===== src/rtl/bp_pkg.sv =====
// Shared types and helpers for the branch-target buffer: counter encodings,
// invalidate sequencer states and saturating counter arithmetic.
package bp_pkg;

   localparam logic [1:0] SNT = 2'b00;
   localparam logic [1:0] WNT = 2'b01;
   localparam logic [1:0] WT  = 2'b10;
   localparam logic [1:0] ST  = 2'b11;

   typedef enum logic {
      IDLE  = 1'b0,
      CLEAR = 1'b1
   } bp_state_e;

   function automatic logic [1:0] sat_inc(input logic [1:0] c);
      return (c == ST) ? ST : c + 2'b01;
   endfunction

   function automatic logic [1:0] sat_dec(input logic [1:0] c);
      return (c == SNT) ? SNT : c - 2'b01;
   endfunction

endpackage


===== src/rtl/bp_sat_counter.sv =====
// Next-state logic of a 2-bit saturating direction counter.
module bp_sat_counter
   import bp_pkg::*;
(
   input  logic [1:0] ctr,
   input  logic       taken,
   output logic [1:0] ctr_next
);

   assign ctr_next = taken ? sat_inc(ctr) : sat_dec(ctr);

endmodule


===== src/rtl/branch_predictor_btb.sv =====
// Direct-mapped BTB with 2-bit counters: combinational fetch lookup, resolve-side
// training with registered mispredict flush, table-invalidate sequencer and stats.
module branch_predictor_btb
   import bp_pkg::*;
#(
   parameter int PC_W    = 32,
   parameter int ENTRIES = 16,
   parameter int STAT_W  = 16
) (
   input  logic              clk,
   input  logic              rst_n,
   input  logic [PC_W-1:0]   f_pc,
   output logic [PC_W-1:0]   f_pred_pc,
   output logic              f_pred_taken,
   input  logic              res_valid,
   input  logic [PC_W-1:0]   res_pc,
   input  logic              res_taken,
   input  logic [PC_W-1:0]   res_target,
   input  logic              res_pred_taken,
   input  logic [PC_W-1:0]   res_pred_pc,
   input  logic              inv_req,
   output logic              flush,
   output logic [PC_W-1:0]   redirect_pc,
   output logic              stall,
   output logic [STAT_W-1:0] stat_branches,
   output logic [STAT_W-1:0] stat_mispredicts
);

   localparam int IDX_W = $clog2(ENTRIES);
   localparam int TAG_W = PC_W - IDX_W - 2;

   logic             valid_q [ENTRIES];
   logic [TAG_W-1:0] tag_q   [ENTRIES];
   logic [PC_W-1:0]  tgt_q   [ENTRIES];
   logic [1:0]       ctr_q   [ENTRIES];

   bp_state_e        state_q, state_d;
   logic [IDX_W-1:0] clr_ptr_q, clr_ptr_d;

   // Fetch lookup; forced to miss while the table is being invalidated.
   logic [IDX_W-1:0] f_idx;
   logic [TAG_W-1:0] f_tag;
   logic             f_hit;

   assign f_idx        = f_pc[IDX_W+1:2];
   assign f_tag        = f_pc[PC_W-1:IDX_W+2];
   assign f_hit        = (state_q == IDLE) && valid_q[f_idx] && (tag_q[f_idx] == f_tag);
   assign f_pred_taken = f_hit && ctr_q[f_idx][1];
   assign f_pred_pc    = f_pred_taken ? tgt_q[f_idx] : f_pc + PC_W'(4);

   // res_valid qualifies the resolve bus for exactly the clock edge it is high
   // on; there is no back-pressure, every presented branch is consumed.
   logic [IDX_W-1:0] r_idx;
   logic [TAG_W-1:0] r_tag;
   logic             r_hit;
   logic [1:0]       r_ctr_next;
   logic [PC_W-1:0]  correct_pc;
   logic             mispredict;

   assign r_idx      = res_pc[IDX_W+1:2];
   assign r_tag      = res_pc[PC_W-1:IDX_W+2];
   assign r_hit      = valid_q[r_idx] && (tag_q[r_idx] == r_tag);
   assign correct_pc = res_taken ? res_target : res_pc + PC_W'(4);
   assign mispredict = res_valid &&
                       ((res_pred_taken != res_taken) || (res_pred_pc != correct_pc));

   bp_sat_counter u_res_ctr (
      .ctr      (ctr_q[r_idx]),
      .taken    (res_taken),
      .ctr_next (r_ctr_next)
   );

   always_comb begin
      state_d   = state_q;
      clr_ptr_d = clr_ptr_q;
      case (state_q)
         IDLE: begin
            if (inv_req) begin
               state_d   = CLEAR;
               clr_ptr_d = '0;
            end
         end
         CLEAR: begin
            clr_ptr_d = clr_ptr_q + 1'b1;
            if (clr_ptr_q == IDX_W'(ENTRIES - 1)) state_d = IDLE;
         end
         default: state_d = IDLE;
      endcase
   end

   always_ff @(posedge clk or negedge rst_n) begin
      if (!rst_n) begin
         state_q   <= IDLE;
         clr_ptr_q <= '0;
      end else begin
         state_q   <= state_d;
         clr_ptr_q <= clr_ptr_d;
      end
   end

   assign stall = (state_q == CLEAR);

   // Resolve writes are dropped during CLEAR so the sweep leaves a clean table.
   always_ff @(posedge clk or negedge rst_n) begin
      if (!rst_n) begin
         for (int i = 0; i < ENTRIES; i++) begin
            valid_q[i] <= 1'b0;
            tag_q[i]   <= '0;
            tgt_q[i]   <= '0;
            ctr_q[i]   <= WNT;
         end
      end else if (state_q == CLEAR) begin
         valid_q[clr_ptr_q] <= 1'b0;
         ctr_q[clr_ptr_q]   <= WNT;
      end else if (res_valid) begin
         if (r_hit) begin
            ctr_q[r_idx] <= r_ctr_next;
            if (res_taken) tgt_q[r_idx] <= res_target;
         end else if (res_taken) begin
            valid_q[r_idx] <= 1'b1;
            tag_q[r_idx]   <= r_tag;
            tgt_q[r_idx]   <= res_target;
            ctr_q[r_idx]   <= WT;
         end
      end
   end

   always_ff @(posedge clk or negedge rst_n) begin
      if (!rst_n) begin
         flush            <= 1'b0;
         redirect_pc      <= '0;
         stat_branches    <= '0;
         stat_mispredicts <= '0;
      end else begin
         flush <= mispredict;
         if (mispredict) redirect_pc <= correct_pc;
         if (res_valid && (stat_branches != '1))
            stat_branches <= stat_branches + STAT_W'(1);
         if (mispredict && (stat_mispredicts != '1))
            stat_mispredicts <= stat_mispredicts + STAT_W'(1);
      end
   end

endmodule


===== config.mk =====
export PLATFORM = asap7
export DESIGN_NAME = branch_predictor_btb
export DESIGN_NICKNAME = d
export VERILOG_FILES = /design/src/rtl/bp_pkg.sv /design/src/rtl/bp_sat_counter.sv /design/src/rtl/branch_predictor_btb.sv
export SDC_FILE = /design/constraint.sdc
export NUM_CORES = 2
export LEC_CHECK = 0
export BUFFER_PORTS_ARGS = -buffer_cell BUFx2_ASAP7_75t_R
export CAP_MARGIN = 30
export CORE_MARGIN = 3
export CORE_UTILIZATION = 50
export CORNER = WC
export DETAILED_ROUTE_END_ITERATION = 7
export PLACE_DENSITY = 0.8
export SLEW_MARGIN = 25
export SYNTH_ARGS = -nofsm -noshare
export SYNTH_HDL_FRONTEND = slang
export SYNTH_SLANG_ARGS = --single-unit

===== constraint.sdc =====
# times in ps, capacitances in fF
create_clock -name clk -period 1820 [get_ports clk]
set_input_delay 182 -clock clk [delete_from_list [all_inputs] [get_ports clk]]
set_output_delay 182 -clock clk [all_outputs]
set_load 2 [all_outputs]

==> summary.md <==
The share of Yosys cell area claimed by the top area cell type is 0.423. The count of pins on the block boundary came out at 233. In this run the worst path has a maximum fanout of 78. Setup slack closes at 271 ps.

The minimum clock period was 1549 ps. The most used flip-flop cell after synthesis is DFFASRHQNx1_ASAP7_75t_R. The number of pins exceeding their max-slew limit in the final report was 0; the warning count from the yosys run was 1.

The port buffer count is 232. TritonCTS built the clock tree. The number of gates resized after CTS is 0, and the sequential share of power is 0.445. The detailed router finished its first iteration with 2,516 violations.

Depth of the critical timing path with buffers and inverters included: 17. The die extent in x is 49.3 um, and the largest vdd supply drop is 1570 uV. The first global-routing pass estimated 39.1 mm of wire. The tools report the count of maximum capacitance violations as 0.

Based on the critical path, the design can be clocked at up to 646 MHz. The logs give 16.8 ps for the final worst clock skew and 2430 sq um for the overall die area. The starting utilization of the core area is 0.505, and the total power density per cell area is 1910 nW/um^2. Among all stages on the critical path, the largest delay is contributed by OR5x1_ASAP7_75t_R. The relative contribution of combinational cells to total power was 0.316; the headroom to the max-slew limit was 0.184. For this run, the post-layout net count is 7,888.

Detailed placement ended at an HPWL of 17.8 mm. The run gives 27.4 mm as the post-detailed-routing wire length. By area the synthesized netlist is led by DFFASRHQNx1_ASAP7_75t_R, AO21x1_ASAP7_75t_R, NOR2x1_ASAP7_75t_R. STA classifies the critical path endpoint as an output port. For the number of levels in the clock H-tree, the log shows 2. For this design, the sink count on the clock tree is 1,046. The arrival time of the worst setup path is 1367 ps, and the average via count per standard cell is 8.94. The cell sitting at the root of the clock tree is a BUFx16f_ASAP7_75t_R.

The tools report the worst slack after detailed placement as 310 ps. Setup repair after global routing left no endpoint under its margin. Instance count of the mapped netlist: 6,889. Compared with the post-synthesis result, the final layout area differs by 9.08%. Largest delay contributor family on the critical path: buffers and inverters.

The post-synthesis sequential element count works out to 1,046. For the final routed database, the setup TNS stands at 0 ps. The power share of the clock group was 0.239. Final hold analysis gives a worst-case slack of 55.5 ps. The logs give 0.423 for the sequential area share after synthesis and 0 for the residual overflow from global routing.

The flow ran to the end, and the final reports show no timing, DRC or antenna violations. The logs give 0 for the hold buffer count at cts and 141 ps for the later-pin clock latency in the skew report. Kind of start point of the critical path: an input port. The congestion estimate from routability-driven global placement came to 0.634. In this run the deepest clock path goes through 3 buffers. The post-synthesis async set-or-reset flop share came out at 1.00. After detailed routing, the average wire length per cell comes to 3.35 um. The final worst-path cycle share was 0.851; the clock-pin slew on the worst setup and hold paths was 24 ps. In this run the static leakage power is 10,300 nW. The total area inside the core boundary comes to 1860 sq um. The switching fraction of total power is 0.307, and the share of the core filled with cells is 0.551.

The via count of the first global-routing pass came out at 63.0k. The tools report the antenna diode count as 0. The most numerous cell type found on the critical path is BUFx2_ASAP7_75t_R. The critical path's largest stage delay was 147 ps; the placed instance count was 8,046. Averaged over all synthesized cells, the footprint is 0.136 sq um. The worst hold path belongs to the class input port to async pin.

In this run, CTS created clock tree buffers numbering 55. Of all cell types, the one taking the most synthesized area is DFFASRHQNx1_ASAP7_75t_R. Summed over all nets, the switching power comes to 0.599 mW.

Measured along the y axis, the die boundary spans 49.3 um. The tools report the total global routing track utilization as 0.129. Measured in cells, the most critical reg-to-reg path has a length of 12. The tools report the number of iterations in the first detailed-routing pass as 4. The critical path contains buffers and inverters numbering 7 combined. For the worst setup path, the data required time is 1638 ps.

The floorplan has 159 rows. The logs give 8,197 for the number of cells in the finished layout apart from fillers and 0 for the setup fix buffers added after clock tree synthesis. For the count of cell types in the netlist, the log shows 46. Setup violations remaining at the end of the flow were counted as 0.

The logs give 0 for the number of antenna-violating nets in the routed design and 88 for the largest net degree at the start of global routing. At the pin with the least slew margin, the transition time is 261 ps. The tools report the hold violation total from the final report as 0. Internal power comes to 1.34 mW. The classification of the worst setup path is input port to output port. The number of design rule violations left after detail routing is 0.

The share of layout cells above drive strength 1 was 0.219. The signal on the critical path passes through BUFx8 > INVx4 > BUFx16f > BUFx16f > BUFx2 > OA211x2 > AO21x1 > OA211x2 > AO21x1 > XOR2x2 > OR4x1 > OR4x1 > OR5x1 > BUFx2 > OR3x1 > OA21x2 > BUFx2. For the mapped cell area, the log shows 937 sq um. The detailed router placed 73.3k vias in this run.
## cells in the mapped netlist, drive strengths merged (7+ instances only)
master	n
NOR3	12
OAI22	15
OA211	379
AOI211	42
OA21	157
AO22	7
AND5	10
AND2	271
BUF	648
AND3	172
AOI221	18
OA222	95
OA22	43
NAND2	507
OR4	75
OAI21	64
AO32	29
AOI22	11
OA33	9
AND4	61
AO221	36
AOI21	41
XNOR2	106
OR3	210
OR5	34
XOR2	34
OR2	64
AO21	1248
DFFASRHQN	1046
NOR2	1007
INV	411
## per-stage QoR
step | total power, mW | area (sq um)
after floorplan | 1.38 | 983
after global placement | 1.46 | 975
after detailed placement | 1.47 | 978
after CTS | 1.93 | 1010
after global routing | 2.00 | 1020
final | 1.95 | 1020
## flip-flops by register name, indices dropped and copies added, names as in the netlist
signal and flops:
clr_ptr_q 4, ctr_q 32, flush 1, redirect_pc 32, stall 1, stat_branches 16
stat_mispredicts 16, tag_q 416, tgt_q 512, valid_q 16
## metal layers
metal,vias to the layer above,GRT usage,wire length [um]
M1,24400,-,-
M2,39900,0.285,7660
M3,8114,0.256,12900
M4,844,0.0533,5530
M5,34,0.0387,1340
M6,2,0,32
M7,-,0.0000227,0
## power by group through the flow
stage | logic [mW] | clock network (mW) | registers [mW]
2_1_floorplan | 0.524 | 0 | 0.854
4_1_cts | 0.603 | 0.464 | 0.865
5_1_grt | 0.640 | 0.481 | 0.875
3_3_place_gp | 0.589 | 0 | 0.872
3_5_place_dp | 0.599 | 0 | 0.875
6_report | 0.617 | 0.467 | 0.868
## worst paths after layout
kind	to	slack [ps]	start
worst min-delay path	tgt_q[0]$_DFFE_PN0P_	56	rst_n
worst min register to register	stat_branches[15]$_DFFE_PN0P_	90	stat_branches[15]$_DFFE_PN0P_
worst max-delay path	f_pred_pc[14]	271	f_pc[2]
max in group asynchronous	tgt_q[185]$_DFFE_PN0P_	1226	rst_n
worst max register to register	tag_q[192]$_DFFE_PN0P_	801	tag_q[340]$_DFFE_PN0P_
min in group clk	stall$_DFF_PN0_	81	inv_req
## layout make-up
class	instances	area (sq um)
clock buffers	92	28.7
flip-flops and latches	1046	397
repair buffers	411	45.3
tie cells	1046	45.8
inverters	411	18.3
multi-input cells	4783	475
well taps	398	11.6
clock inverters	10	1.66
fillers	8658	834
## cells by family after synthesis
family / Yosys count / share of synthesized area
and+or+nand+nor: 2428 / 0.232
AOI/OAI and AO/OA: 2213 / 0.250
buffers and inverters: 1059 / 0.0707
DFF: 1046 / 0.423
xor gates and xnor gates: 140 / 0.0240
adders and majority gates: 2 / 0.000280
other: 1 / 0.0000467
## placed cells by master (no fill, tap or decap), types with 43 or more instances in the layout
master                   synthesis  routed
AND3x1_ASAP7_75t_R             172     172
OA21x2_ASAP7_75t_R             157     157
OA22x2_ASAP7_75t_R              43      43
DFFASRHQNx1_ASAP7_75t_R       1046    1046
XNOR2x2_ASAP7_75t_R            106     106
OR2x2_ASAP7_75t_R               64      64
AND2x2_ASAP7_75t_R             260     260
OR3x1_ASAP7_75t_R              209     209
TIEHIx1_ASAP7_75t_R              1    1046
OA222x2_ASAP7_75t_R             95      95
NAND2x1_ASAP7_75t_R            505     505
BUFx24_ASAP7_75t_R               0      51
OA211x2_ASAP7_75t_R            379     379
NOR2x1_ASAP7_75t_R            1007    1007
INVx1_ASAP7_75t_R              409     400
OAI21x1_ASAP7_75t_R             64      64
AND4x1_ASAP7_75t_R              61      61
BUFx2_ASAP7_75t_R              598     286
OR4x1_ASAP7_75t_R               75      75
AO21x1_ASAP7_75t_R            1248    1248
(Power assumes the default switching activity.)
